`config.mk`:
```
export PLATFORM = asap7
export DESIGN_NAME = instr_encoder_flat
export DESIGN_NICKNAME = d
export VERILOG_FILES = /design/src/rtl/instr_encoder_if.sv /design/src/rtl/instr_encoder.sv /design/src/flat_wrapper.sv
export SDC_FILE = /design/constraint.sdc
export NUM_CORES = 1
export LEC_CHECK = 0
export BUFFER_PORTS_ARGS = -buffer_cell BUFx2_ASAP7_75t_R
export CORE_UTILIZATION = 57
export CORNER = BC
export CTS_BUF_LIST = BUFx2_ASAP7_75t_R BUFx4_ASAP7_75t_R BUFx8_ASAP7_75t_R
export CTS_CLUSTER_SIZE = 20
export DETAILED_ROUTE_END_ITERATION = 8
export GPL_TIMING_DRIVEN = 0
export HOLD_SLACK_MARGIN = 10.0
export PLACE_DENSITY = 0.8
export SKIP_CTS_REPAIR_TIMING = 1
export SYNTH_ARGS = -nofsm -noshare
export SYNTH_HDL_FRONTEND = slang
export SYNTH_SLANG_ARGS = --single-unit
```
`constraint.sdc`:
```
# times in ps, capacitances in fF
create_clock -name clk -period 230 [get_ports clk]
set_input_delay 46 -clock clk [delete_from_list [all_inputs] [get_ports clk]]
set_output_delay 46 -clock clk [all_outputs]
set_load 5 [all_outputs]
```
`src/rtl/instr_encoder_if.sv`:
```
// -----------------------------------------------------------------------------
// instr_encoder_if
//   Bundles the request handshake, request fields, instruction-memory write
//   port and status flags of instr_encoder.
//
//   master modport : request producer (drives request fields and clear,
//                    observes handshake, memory write port and status)
//   slave modport  : the encoder itself
//
//   Signals
//     req_valid   1   encode request present
//     req_ready   1   encoder can accept a request this cycle
//     req_kind    3   0=R-type 1=addi 2=lw 3=sw 4=beq 5=j, 6/7 illegal
//     rs, rt, rd  5   register fields
//     funct       6   R-type function field
//     imm         16  immediate / offset (addi, lw, sw, beq)
//     target      26  jump target (j)
//     clear       1   rewind write pointer, clear count and full
//     imem_we     1   one-cycle instruction-memory write strobe
//     imem_addr   6   word address of the current write
//     imem_wdata  32  encoded MIPS instruction word
//     count       7   words written since reset or clear (0..64)
//     full        1   all 64 locations written
//     err_illegal 1   sticky: an illegal req_kind was accepted
// -----------------------------------------------------------------------------
interface instr_encoder_if;
   logic        req_valid;
   logic        req_ready;
   logic [2:0]  req_kind;
   logic [4:0]  rs;
   logic [4:0]  rt;
   logic [4:0]  rd;
   logic [5:0]  funct;
   logic [15:0] imm;
   logic [25:0] target;
   logic        clear;
   logic        imem_we;
   logic [5:0]  imem_addr;
   logic [31:0] imem_wdata;
   logic [6:0]  count;
   logic        full;
   logic        err_illegal;

   modport master (
      output req_valid, req_kind, rs, rt, rd, funct, imm, target, clear,
      input  req_ready, imem_we, imem_addr, imem_wdata, count, full, err_illegal
   );

   modport slave (
      input  req_valid, req_kind, rs, rt, rd, funct, imm, target, clear,
      output req_ready, imem_we, imem_addr, imem_wdata, count, full, err_illegal
   );
endinterface

```
`src/rtl/instr_encoder.sv`:
```
// -----------------------------------------------------------------------------
// instr_encoder
//   Accepts one encode request at a time, builds the 32-bit MIPS instruction
//   word for it and writes that word into a 64-entry instruction memory at
//   consecutive word addresses. One request is processed per three cycles:
//     IDLE  : ready; latch request fields on req_valid (clear has priority)
//     ENC   : build the instruction word into the output data register, or
//             flag an illegal kind and drop the request
//     WRITE : pulse imem_we for one cycle, advance pointer and count
//     FULL  : all 64 words written; requests ignored until clear or reset
//
//   Ports
//     clk    input   sole clock, rising edge
//     reset  input   synchronous active-high reset
//     bus    slave   request fields, handshake, memory write port, status
// -----------------------------------------------------------------------------
module instr_encoder (
   input  logic           clk,
   input  logic           reset,
   instr_encoder_if.slave bus
);

   // Request kinds
   localparam logic [2:0] KIND_RTYPE = 3'd0;
   localparam logic [2:0] KIND_ADDI  = 3'd1;
   localparam logic [2:0] KIND_LW    = 3'd2;
   localparam logic [2:0] KIND_SW    = 3'd3;
   localparam logic [2:0] KIND_BEQ   = 3'd4;
   localparam logic [2:0] KIND_J     = 3'd5;

   // MIPS primary opcodes
   localparam logic [5:0] OP_RTYPE = 6'b000000;
   localparam logic [5:0] OP_ADDI  = 6'b001000;
   localparam logic [5:0] OP_LW    = 6'b100011;
   localparam logic [5:0] OP_SW    = 6'b101011;
   localparam logic [5:0] OP_BEQ   = 6'b000100;
   localparam logic [5:0] OP_J     = 6'b000010;

   localparam logic [5:0] LAST_ADDR = 6'd63;

   typedef enum logic [1:0] {
      S_IDLE,
      S_ENC,
      S_WRITE,
      S_FULL
   } state_t;

   state_t      state;
   state_t      state_nxt;

   // Request fields captured at acceptance
   logic [2:0]  kind_q;
   logic [4:0]  rs_q;
   logic [4:0]  rt_q;
   logic [4:0]  rd_q;
   logic [5:0]  funct_q;
   logic [15:0] imm_q;
   logic [25:0] target_q;

   logic [5:0]  wr_ptr;
   logic [6:0]  count_q;
   logic        err_q;
   logic [5:0]  addr_q;
   logic [31:0] wdata_q;

   logic        accept;
   logic        kind_legal;
   logic [31:0] enc_word;

   assign accept     = (state == S_IDLE) && bus.req_valid && !bus.clear;
   assign kind_legal = (kind_q <= KIND_J);

   // Instruction word built from the latched request fields
   always_comb begin
      enc_word = '0;
      case (kind_q)
         KIND_RTYPE: enc_word = {OP_RTYPE, rs_q, rt_q, rd_q, 5'b00000, funct_q};
         KIND_ADDI:  enc_word = {OP_ADDI, rs_q, rt_q, imm_q};
         KIND_LW:    enc_word = {OP_LW, rs_q, rt_q, imm_q};
         KIND_SW:    enc_word = {OP_SW, rs_q, rt_q, imm_q};
         KIND_BEQ:   enc_word = {OP_BEQ, rs_q, rt_q, imm_q};
         KIND_J:     enc_word = {OP_J, target_q};
         default:    enc_word = '0;
      endcase
   end

   // ---------------------------------------------------------------------------
   // FSM: state register
   // ---------------------------------------------------------------------------
   always_ff @(posedge clk) begin
      if (reset) begin
         state <= S_IDLE;
      end else begin
         state <= state_nxt;
      end
   end

   // ---------------------------------------------------------------------------
   // FSM: next-state logic
   // ---------------------------------------------------------------------------
   always_comb begin
      state_nxt = state;
      case (state)
         S_IDLE: begin
            if (accept) begin
               state_nxt = S_ENC;
            end
         end
         S_ENC: begin
            state_nxt = kind_legal ? S_WRITE : S_IDLE;
         end
         S_WRITE: begin
            state_nxt = (wr_ptr == LAST_ADDR) ? S_FULL : S_IDLE;
         end
         S_FULL: begin
            if (bus.clear) begin
               state_nxt = S_IDLE;
            end
         end
         default: state_nxt = S_IDLE;
      endcase
   end

   // ---------------------------------------------------------------------------
   // FSM: outputs
   // ---------------------------------------------------------------------------
   always_comb begin
      bus.req_ready = 1'b0;
      bus.imem_we   = 1'b0;
      bus.full      = 1'b0;
      case (state)
         S_IDLE:  bus.req_ready = 1'b1;
         // Reset is synchronous, so the state is still WRITE during the cycle
         // in which reset is asserted; gating the strobe keeps an aborted
         // write from reaching memory.
         S_WRITE: bus.imem_we   = !reset;
         S_FULL:  bus.full      = 1'b1;
         default: ;
      endcase
   end

   assign bus.imem_addr   = addr_q;
   assign bus.imem_wdata  = wdata_q;
   assign bus.count       = count_q;
   assign bus.err_illegal = err_q;

   // ---------------------------------------------------------------------------
   // Request capture
   // ---------------------------------------------------------------------------
   always_ff @(posedge clk) begin
      if (reset) begin
         kind_q   <= '0;
         rs_q     <= '0;
         rt_q     <= '0;
         rd_q     <= '0;
         funct_q  <= '0;
         imm_q    <= '0;
         target_q <= '0;
      end else if (accept) begin
         kind_q   <= bus.req_kind;
         rs_q     <= bus.rs;
         rt_q     <= bus.rt;
         rd_q     <= bus.rd;
         funct_q  <= bus.funct;
         imm_q    <= bus.imm;
         target_q <= bus.target;
      end
   end

   // ---------------------------------------------------------------------------
   // Write pointer, count, error flag and memory write port registers
   // ---------------------------------------------------------------------------
   always_ff @(posedge clk) begin
      if (reset) begin
         wr_ptr  <= '0;
         count_q <= '0;
         err_q   <= 1'b0;
         addr_q  <= '0;
         wdata_q <= '0;
      end else begin
         case (state)
            S_IDLE, S_FULL: begin
               if (bus.clear) begin
                  wr_ptr  <= '0;
                  count_q <= '0;
               end
            end
            S_ENC: begin
               // Address and data are loaded on the way into WRITE so they are
               // stable for the whole strobe cycle and hold afterwards.
               if (kind_legal) begin
                  wdata_q <= enc_word;
                  addr_q  <= wr_ptr;
               end else begin
                  err_q <= 1'b1;
               end
            end
            S_WRITE: begin
               count_q <= count_q + 7'd1;
               // Pointer parks at 63 once the last word is written.
               if (wr_ptr != LAST_ADDR) begin
                  wr_ptr <= wr_ptr + 6'd1;
               end
            end
            default: ;
         endcase
      end
   end

endmodule

```
`src/flat_wrapper.sv`:
```
// flat-port wrapper written by rule: the top's interface ports become plain ports
module instr_encoder_flat 
  (clk, reset, bus_req_valid, bus_req_kind, bus_rs, bus_rt, bus_rd, bus_funct, bus_imm, bus_target, bus_clear, bus_req_ready, bus_imem_we, bus_imem_addr, bus_imem_wdata, bus_count, bus_full, bus_err_illegal);
  instr_encoder_if bus_i ();
  input  logic clk;
  input  logic reset;
  input wire logic [$bits(bus_i.req_valid)-1:0] bus_req_valid;
  input wire logic [$bits(bus_i.req_kind)-1:0] bus_req_kind;
  input wire logic [$bits(bus_i.rs)-1:0] bus_rs;
  input wire logic [$bits(bus_i.rt)-1:0] bus_rt;
  input wire logic [$bits(bus_i.rd)-1:0] bus_rd;
  input wire logic [$bits(bus_i.funct)-1:0] bus_funct;
  input wire logic [$bits(bus_i.imm)-1:0] bus_imm;
  input wire logic [$bits(bus_i.target)-1:0] bus_target;
  input wire logic [$bits(bus_i.clear)-1:0] bus_clear;
  output wire logic [$bits(bus_i.req_ready)-1:0] bus_req_ready;
  output wire logic [$bits(bus_i.imem_we)-1:0] bus_imem_we;
  output wire logic [$bits(bus_i.imem_addr)-1:0] bus_imem_addr;
  output wire logic [$bits(bus_i.imem_wdata)-1:0] bus_imem_wdata;
  output wire logic [$bits(bus_i.count)-1:0] bus_count;
  output wire logic [$bits(bus_i.full)-1:0] bus_full;
  output wire logic [$bits(bus_i.err_illegal)-1:0] bus_err_illegal;
  assign bus_i.req_valid = bus_req_valid;
  assign bus_i.req_kind = bus_req_kind;
  assign bus_i.rs = bus_rs;
  assign bus_i.rt = bus_rt;
  assign bus_i.rd = bus_rd;
  assign bus_i.funct = bus_funct;
  assign bus_i.imm = bus_imm;
  assign bus_i.target = bus_target;
  assign bus_i.clear = bus_clear;
  assign bus_req_ready = bus_i.req_ready;
  assign bus_imem_we = bus_i.imem_we;
  assign bus_imem_addr = bus_i.imem_addr;
  assign bus_imem_wdata = bus_i.imem_wdata;
  assign bus_count = bus_i.count;
  assign bus_full = bus_i.full;
  assign bus_err_illegal = bus_i.err_illegal;
  instr_encoder u_core (.clk(clk), .reset(reset), .bus(bus_i));
endmodule
```
==> flow_summary.json, run 1 <==
{
  "clk_latency_ps": 57,
  "worst_ep_required_time_ps": 184,
  "p_leak_nw": 58.1,
  "post_dp_cell_area_um2": 84.8,
  "fin_util_pct": 74.6,
  "synth_cell_type_count": 33,
  "numClockSinks": 118,
  "layout.nets": 796,
  "max-slew-margin-rel_pct": 83.2,
  "ctsLongestPathBuffers": 2,
  "grt.overflow.total": 0,
  "worstSetupEndpointType": "primary output",
  "area_growth_pct": 26.6,
  "drtIter0Drc": 111,
  "gp_congestion": 0.558,
  "syn_area_um2": 74.0,
  "final_common_cell": "BUFx2",
  "worst_slew_pin_slew_ps": 53.7,
  "grt_first_pass_wirelength_mm": 2.54,
  "syn_area_per_cell_um2": 0.141,
  "synthArstFlopShare_pct": 0,
  "num_antenna_cells": 0,
  "min_period_ps": 217,
  "reg2reg_depth": 5,
  "detail-route-antenna-nets": 0,
  "layout_common_cells": "212 x BUFx2, 118 x DFFHQNx1, 78 x NAND2x1, 78 x OA211x2, 53 x INVx1",
  "p_per_area_nw_per_um2": 20100,
  "finClkSkew_ps": 3.35,
  "peakVddDrop_v": 0.00707,
  "dr.pass1.iters": 4,
  "wl_mm": 1.70,
  "critPathArrivalTime_ps": 171,
  "status": "finished, final reports clean",
  "die_area_um2": 179,
  "worst-path-max-fanout": 7,
  "fin_crit_sh_pct": 94.1,
  "post-synth-top-area-cell": "DFFHQNx1",
  "cts_root_buf": "BUFx4",
  "synth_top_area_share_pct": 46.5,
  "fin_area_um2": 93.6,
  "hold_viol": 0,
  "rsz0062_at_grt": "false",
  "post_route_cells_drive_above_1_share_pct": 51.6,
  "cap_violations": 0,
  "worstSetupStartpointType": "flip-flop",
  "clkTransAtPathRegs_ps": 11,
  "htree_levels": 4,
  "core_area_um2": 126,
  "via_per_inst": 7.14,
  "synthTopCellsByArea": "DFFHQNx1 47%, OA211x2 12%, NAND2x1 9.2%",
  "boundaryPins": 119,
  "grt_usage_pct": 11.3,
  "syn_inst": 525,
  "dp_hpwl_mm": 1.22,
  "hold_path_depth": 3,
  "cts_tree": "done",
  "yosysWarnings": 1,
  "drc_errors": 0,
  "finalSetupTns_ps": 0,
  "grt_max_degree": 17,
  "finalSetupViolCount": 0,
  "min_path_type": "primary input to flip-flop",
  "grt_pass1_vias": 5385,
  "die_x_um": 13.4,
  "yosysSeqAreaShare_pct": 46.5,
  "cts_buffers": 17,
  "fill_cells": 626,
  "max_freq_mhz": 4620,
  "std_cell_rows": 41,
  "drv_slew": 0,
  "synthesis.nets": 595,
  "initial_core_util_pct": 58.9,
  "via_count": 5842,
  "avgRoutedWirePerCell_um": 2.08,
  "die_y_um": 13.4,
  "synth-seq-cells": 118,
  "portBuffers": 116,
  "crit_type": "flip-flop to primary output",
  "ys.flop_type": "DFFHQNx1"
}
-- cell families (layout without fill, tap and decap cells) --
| kind of cell | after synthesis | count (layout) | share of synthesized area (%) |
|---|---|---|---|
| fa+ha+maj | 2 | 2 | 0.355 |
| compound gates | 185 | 185 | 29.6 |
| simple gates | 117 | 117 | 14.1 |
| buf+inv | 101 | 312 | 9.13 |
| other cells | 1 | 1 | 0.0591 |
| xor+xnor | 1 | 1 | 0.217 |
| flops | 118 | 118 | 46.5 |
-- stage by stage --
step	setup WS [ps]	hold WS, ps	cells	total power, mW
floorplan	50.2	42.2	525	1.11
global placement	35.6	43.7	723	1.17
detailed placement	35.0	44.8	723	1.18
CTS	12.8	7.88	752	1.86
global route	4.43	15.1	818	1.92
finish	13.5	17.6	818	1.88
-- state kept, by name, summed over array words and instances (netlist names) --
register,flops
u_core.rs_q,5
u_core.bus.imem_wdata,30
u_core.imm_q,16
u_core.kind_q,3
u_core.bus.err_illegal,1
u_core.state,2
u_core.target_q,26
u_core.bus.count,7
u_core.funct_q,6
u_core.rd_q,5
u_core.wr_ptr,6
u_core.rt_q,5
u_core.bus.imem_addr,6
-- final timing paths --
path | start | to | slack [ps]
setup reg to reg | u_core.kind_q[1]$_SDFFE_PP0P_ | u_core.bus.imem_wdata[12]$_SDFFE_PP0P_ | 36
hold reg to reg | u_core.bus.count[6]$_SDFFE_PP0P_ | u_core.bus.count[6]$_SDFFE_PP0P_ | 44
hold / removal | reset | u_core.bus.imem_wdata[27]$_SDFFE_PP0P_ | 18
setup / recovery | u_core.state[1]$_SDFFE_PP0P_ | bus_imem_we | 13
-- worst max-delay path: stages, from the launching register on --
cell	delay, ps
DFFHQNx1	39
INVx1	24
AND3x1	27
BUFx2	22
-- cell type report --
class	instances	area, µm²	share of cell area [%]
Multi-Input combinational cell	305	32.7	35.0
Inverter	54	2.41	2.57
Clock inverter	5	0.306	0.327
Tap cell	82	2.39	2.55
Sequential cell	118	34.4	36.7
Timing Repair Buffer	182	13.3	14.2
Buffer	47	4.34	4.64
Tie cell	1	0.0437	0.0467
Clock buffer	24	3.72	3.97
-- synth_stat cells, types with 4 or more instances --
cell type / n
AND2x2: 5
AND3x1: 7
AO21x1: 29
AOI21x1: 26
BUFx2: 26
BUFx3: 14
BUFx6f: 4
DFFHQNx1: 118
INVx1: 53
NAND2x1: 78
NOR2x1: 9
OA211x2: 78
OA21x2: 13
OA222x2: 11
OA22x2: 10
OAI21x1: 5
OAI22x1: 5
OR3x1: 11
OR4x1: 5
-- power by group --
part	internal, mW	switching, mW	leakage [nW]
clock	0.413	0.286	3.32
sequential	0.837	0.0319	19.2
combinational	0.158	0.154	35.5
-- metal layers --
metal / wire length (µm) / track usage, % / part of all wire [%] / vias up
M2: 621 / 25.0 / 37 / 3094
M3: 801 / 21.8 / 47 / 418
M5: 81 / 4.80 / 4.8 / 0
M7: 0 / 0 / 0 / -
M1: - / - / - / 2240
M4: 196 / 4.28 / 12 / 90
M6: 0 / 0 / 0 / 0
Power figures use the tool's default switching activity.
==> run 2: changes to the inputs <==
--- a/config.mk
+++ b/config.mk
@@ -6,14 +6,13 @@
 export NUM_CORES = 1
 export LEC_CHECK = 0
 export BUFFER_PORTS_ARGS = -buffer_cell BUFx2_ASAP7_75t_R
-export CORE_UTILIZATION = 57
+export CORE_UTILIZATION = 55
 export CORNER = BC
 export CTS_BUF_LIST = BUFx2_ASAP7_75t_R BUFx4_ASAP7_75t_R BUFx8_ASAP7_75t_R
 export CTS_CLUSTER_SIZE = 20
 export DETAILED_ROUTE_END_ITERATION = 8
-export GPL_TIMING_DRIVEN = 0
 export HOLD_SLACK_MARGIN = 10.0
-export PLACE_DENSITY = 0.8
+export PLACE_DENSITY = 0.78
 export SKIP_CTS_REPAIR_TIMING = 1
 export SYNTH_ARGS = -nofsm -noshare
 export SYNTH_HDL_FRONTEND = slang
==> run 2 against run 1 <==
Against the previous run:
- first-iteration DRC count rose by 23%
- highest routed layer unchanged
- power rose by 2.5%
- non-clock buffer count fell by 30
- fmax fell by 1.8%
- sequential cell count did not move
- core utilization fell by 4.7 points
- clock-buffer cell count rose by 3
- die area rose by 3.1%
- combinational power fell by 6.7%
==> flow_summary.json, run 2 (same netlist as run 1, synthesis figures left out) <==
{
  "status": "finished, final reports clean",
  "via_per_inst": 6.96,
  "p_per_area_nw_per_um2": 21000,
  "rr_startpoint": "u_core.state[1]$_SDFFE_PP0P_",
  "die_y_um": 13.6,
  "switching_share_pct": 24.0,
  "std_cell_rows": 42,
  "initial_core_util_pct": 56.4,
  "final_common_cell": "BUFx2",
  "peakVddDrop_v": 0.00799,
  "finalSetupTns_ps": 0,
  "fin_hold_ws_ps": 21.4,
  "p_seq_share_pct": 45.1,
  "drtIter0Drc": 136,
  "die_x_um": 13.6,
  "setup_ws_ps": 9.46,
  "dr_wl_m4_um": 154,
  "grt_usage_pct": 10.2,
  "endpoint": "bus_imem_we",
  "slowest_stage": "DFFHQNx1",
  "hold_viol": 0,
  "clkTransAtPathRegs_ps": 12,
  "worst-path-max-fanout": 9,
  "largest_reg_flops": 30,
  "place_ws_ps": 27.7,
  "wl_mm": 1.53,
  "finClkSkew_ps": 3.92,
  "dr.pass1.iters": 3,
  "m3_length_um": 727,
  "layout.nets": 766,
  "cap_violations": 0,
  "worstSetupStartpointType": "flip-flop",
  "fin_cells": 791,
  "fin_area_um2": 91.6,
  "max_freq_mhz": 4530,
  "worst_slew_pin_slew_ps": 110,
  "numClockSinks": 118,
  "grt_max_degree": 88,
  "min_period_ps": 221,
  "dp_hpwl_um": 986,
  "dp_cells": 695,
  "max-slew-margin-rel_pct": 65.5,
  "post_dp_cell_area_um2": 82.2,
  "grt_pass1_vias": 4984,
  "fin_crit_sh_pct": 95.9,
  "p_sw_mw": 0.462,
  "reg2reg_depth": 5,
  "finalSetupViolCount": 0,
  "slowest_delay_ps": 46,
  "p_leak_nw": 56.0,
  "ctsLongestPathBuffers": 2,
  "reg2reg_to": "u_core.imm_q[9]$_SDFFE_PP0P_",
  "boundaryPins": 119,
  "layout_common_cells": "186 x BUFx2, 118 x DFFHQNx1, 78 x NAND2x1, 78 x OA211x2, 53 x INVx1",
  "crit_type": "flip-flop to primary output",
  "portBuffers": 117,
  "die_area_um2": 185,
  "critPathArrivalTime_ps": 175,
  "avgRoutedWirePerCell_um": 1.93,
  "p_int_mw": 1.46,
  "drc_errors": 0,
  "power_frac_clock_pct": 39.8,
  "cts_tree": "done",
  "m2Wirelength_um": 578,
  "drv_slew": 0,
  "area_growth_pct": 23.8,
  "cts_root_buf": "BUFx4",
  "post_route_cells_drive_above_1_share_pct": 49.8,
  "grt_first_pass_wirelength_mm": 2.38,
  "cp.depth": 3,
  "worst_ep_required_time_ps": 184,
  "clk_latency_ps": 57,
  "rrSetupSlack_ps": 26,
  "min_path_type": "primary input to flip-flop",
  "combPwrFrac_pct": 15.1,
  "crit_chain": "BUFx3 -> AND3x1 -> BUFx2",
  "path_buf_inv": 2,
  "cts_buffers": 17,
  "core_area_um2": 131,
  "gp_congestion": 0.550,
  "num_antenna_cells": 0,
  "cpLargestDelayFamily": "buffers and inverters",
  "via_count": 5503,
  "startpoint": "u_core.state[0]$_SDFFE_PP0P_",
  "htree_levels": 4,
  "grt.overflow.total": 0,
  "worstSetupEndpointType": "primary output",
  "detail-route-antenna-nets": 0,
  "rsz0062_at_grt": "false"
}
==> run 2: cell type report <==
type | count | area [µm²]
Sequential cell | 118 | 34.4
Fill cell | 648 | 39.5
Clock buffer | 27 | 4.34
Tie cell | 1 | 0.0437
Timing Repair Buffer | 199 | 15.0
Clock inverter | 3 | 0.175
Inverter | 54 | 2.41
Multi-Input combinational cell | 305 | 32.8
Tap cell | 84 | 2.45
==> run 2: stage by stage <==
step                utilization (%)  total power [mW]
floorplan                         -              1.11
global placement               62.8              1.15
detailed placement             62.8              1.16
CTS                            66.2              1.91
global route                   69.9              1.97
finish                         69.9              1.93
==> run 2: worst reg2reg max path, delay by kind of cell, from the launching register on <==
kind | cells | stage delay, ps
DFF | 1 | 39
buffers and inverters | 2 | 60
AOI/OAI and AO/OA | 1 | 22
and+or+nand+nor | 2 | 74
==> run 2: routing by layer <==
layer,up-vias,global-route usage [%],part of all wire [%]
M7,-,0,0
M6,0,0,0
M5,0,3.93,4.5
M4,81,4.46,10
M3,324,19.0,48
M2,2917,22.8,38
M1,2181,-,-
==> run 2: power by group through the flow <==
stage / sequential [mW] / combinational, mW / clock (mW)
after global placement: 0.890 / 0.262 / 0
after floorplan: 0.886 / 0.220 / 0
after CTS: 0.869 / 0.266 / 0.771
final: 0.869 / 0.291 / 0.767
after detailed placement: 0.891 / 0.264 / 0
after global routing: 0.871 / 0.304 / 0.795
==> run 2: worst min path at each step <==
stage                                      from                                to  slack, ps  cells after the start
3_5_place_dp   u_core.bus.count[6]$_SDFFE_PP0P_  u_core.bus.count[6]$_SDFFE_PP0P_         45                      1
2_1_floorplan  u_core.bus.count[6]$_SDFFE_PP0P_  u_core.bus.count[6]$_SDFFE_PP0P_         42                      1
6_report                         bus_target[24]  u_core.target_q[24]$_SDFFE_PP0P_         21                      3
4_1_cts                          bus_target[23]  u_core.target_q[23]$_SDFFE_PP0P_          8                      2
5_1_grt                           bus_target[8]   u_core.target_q[8]$_SDFFE_PP0P_         18                      3
3_3_place_gp   u_core.bus.count[6]$_SDFFE_PP0P_  u_core.bus.count[6]$_SDFFE_PP0P_         44                      1
==> run 3: changes to the inputs <==
--- a/config.mk
+++ b/config.mk
@@ -13,6 +13,7 @@
 export DETAILED_ROUTE_END_ITERATION = 8
 export HOLD_SLACK_MARGIN = 10.0
 export PLACE_DENSITY = 0.78
+export RECOVER_POWER = 25
 export SKIP_CTS_REPAIR_TIMING = 1
 export SYNTH_ARGS = -nofsm -noshare
 export SYNTH_HDL_FRONTEND = slang
==> run 3 against run 2 <==
Against the previous run:
- final cell count unchanged
- core utilization hardly changed
- worst hold slack barely moved
- clock power barely moved
- clock skew about the same
- global-route usage did not move
- critical path type unchanged
- critical endpoint unchanged
- highest routed layer unchanged
==> flow_summary.json, run 3 (same netlist as run 1, synthesis figures left out) <==
{
  "p_int_mw": 1.46,
  "gp_congestion": 0.550,
  "wl_mm": 1.53,
  "initial_core_util_pct": 56.4,
  "grt_max_degree": 88,
  "cpLargestDelayFamily": "buffers and inverters",
  "hold_viol": 0,
  "cp.depth": 3,
  "slowest_stage": "DFFHQNx1",
  "drtIter0Drc": 137,
  "dr.pass1.iters": 3,
  "combPwrFrac_pct": 15.1,
  "crit_chain": "BUFx3 -> AND3x1 -> BUFx2",
  "boundaryPins": 119,
  "detail-route-antenna-nets": 0,
  "p_seq_share_pct": 45.1,
  "dr_wl_m4_um": 154,
  "finalSetupTns_ps": 0,
  "final_common_cell": "BUFx2",
  "critPathArrivalTime_ps": 174,
  "via_count": 5518,
  "finalSetupViolCount": 0,
  "peakVddDrop_v": 0.00799,
  "power_mw": 1.93,
  "rrSetupSlack_ps": 27,
  "worstSetupStartpointType": "flip-flop",
  "cts_root_buf": "BUFx4",
  "core_area_um2": 131,
  "die_x_um": 13.6,
  "layout_common_cells": "188 x BUFx2, 118 x DFFHQNx1, 78 x NAND2x1, 78 x OA211x2, 53 x INVx1",
  "worst_slew_pin_slew_ps": 104,
  "drv_slew": 0,
  "dp_cells": 695,
  "top_layer_used": "M5",
  "htree_levels": 4,
  "worstSetupEndpointType": "primary output",
  "fin_area_um2": 91.5,
  "post_dp_cell_area_um2": 82.2,
  "hold_path_depth": 3,
  "min_period_ps": 220,
  "slowest_delay_ps": 46,
  "std_cell_rows": 42,
  "power_frac_clock_pct": 39.8,
  "rsz0062_at_grt": "false",
  "m2Wirelength_um": 576,
  "worst-path-max-fanout": 9,
  "m3_length_um": 725,
  "max_freq_mhz": 4550,
  "dp_hpwl_um": 986,
  "path_buf_inv": 2,
  "crit_type": "flip-flop to primary output",
  "post_route_cells_drive_above_1_share_pct": 49.8,
  "cap_violations": 0,
  "fin_util_pct": 69.8,
  "reg2reg_depth": 5,
  "grt.overflow.total": 0,
  "p_per_area_nw_per_um2": 21000,
  "area_growth_pct": 23.8,
  "clk_latency_ps": 57,
  "grt_usage_pct": 10.2,
  "grt_first_pass_wirelength_mm": 2.38,
  "worst_ep_required_time_ps": 184,
  "fin_cells": 791,
  "largest_reg_flops": 30,
  "switching_share_pct": 24.0,
  "cts_tree": "done",
  "min_path_type": "primary input to flip-flop",
  "p_sw_mw": 0.462,
  "die_y_um": 13.6,
  "status": "finished, final reports clean",
  "numClockSinks": 118,
  "clkTransAtPathRegs_ps": 12,
  "portBuffers": 117,
  "max-slew-margin-rel_pct": 67.6,
  "grt_pass1_vias": 4984,
  "cts_buffers": 17,
  "p_leak_nw": 55.9,
  "avgRoutedWirePerCell_um": 1.93,
  "die_area_um2": 185,
  "fin_crit_sh_pct": 95.6,
  "ctsLongestPathBuffers": 2,
  "drc_errors": 0,
  "num_antenna_cells": 0,
  "layout.nets": 766,
  "via_per_inst": 6.98,
  "finClkSkew_ps": 3.92
}
-- run 3: changes by cell type in the layout (fill, tap and decap cells not counted) --
cell   change
BUFx2      +2
BUFx3      -2
-- run 3: metrics by stage --
step           hold slack (ps)  worst slack (ps)
3_3_place_gp              43.7              31.4
2_1_floorplan             42.2              50.2
5_1_grt                   18.0              4.17
4_1_cts                   8.10              9.41
6_report                  21.4              10.0
3_5_place_dp              44.7              27.7
-- run 3: layout make-up --
cell class	count	area (µm²)
inverter	54	2.41
fill	650	39.5
multi-input combinational	305	32.8
timing repair buffer	199	14.9
tap	84	2.45
tie	1	0.0437
clock inverter	3	0.175
clock buffer	27	4.34
sequential	118	34.4
-- run 3: layer usage --
layer	global-route usage [%]	vias to the layer above
M4	4.46	81
M5	3.93	0
M3	19.0	318
M6	0	0
M2	22.8	2938
M1	-	2181
M7	0	-
-- run 3: path summary, 6_finish.rpt --
kind,startpoint,to
hold reg to reg,u_core.bus.count[6]$_SDFFE_PP0P_,u_core.bus.count[6]$_SDFFE_PP0P_
setup / recovery,u_core.state[0]$_SDFFE_PP0P_,bus_imem_we
hold / removal,bus_target[24],u_core.target_q[24]$_SDFFE_PP0P_
setup reg to reg,u_core.state[1]$_SDFFE_PP0P_,u_core.imm_q[9]$_SDFFE_PP0P_
-- run 3: power by group through the flow --
stage          registers (mW)  logic (mW)  clock network (mW)
2_1_floorplan           0.886       0.220                   0
3_3_place_gp            0.890       0.262                   0
3_5_place_dp            0.891       0.264                   0
4_1_cts                 0.869       0.266               0.771
5_1_grt                 0.871       0.304               0.795
6_report                0.869       0.291               0.766
-- run 3: tightest hold or removal path: cells and delay by family --
kind            cells  cell delay, ps
compound gates      1              21
buf+inv             2              22
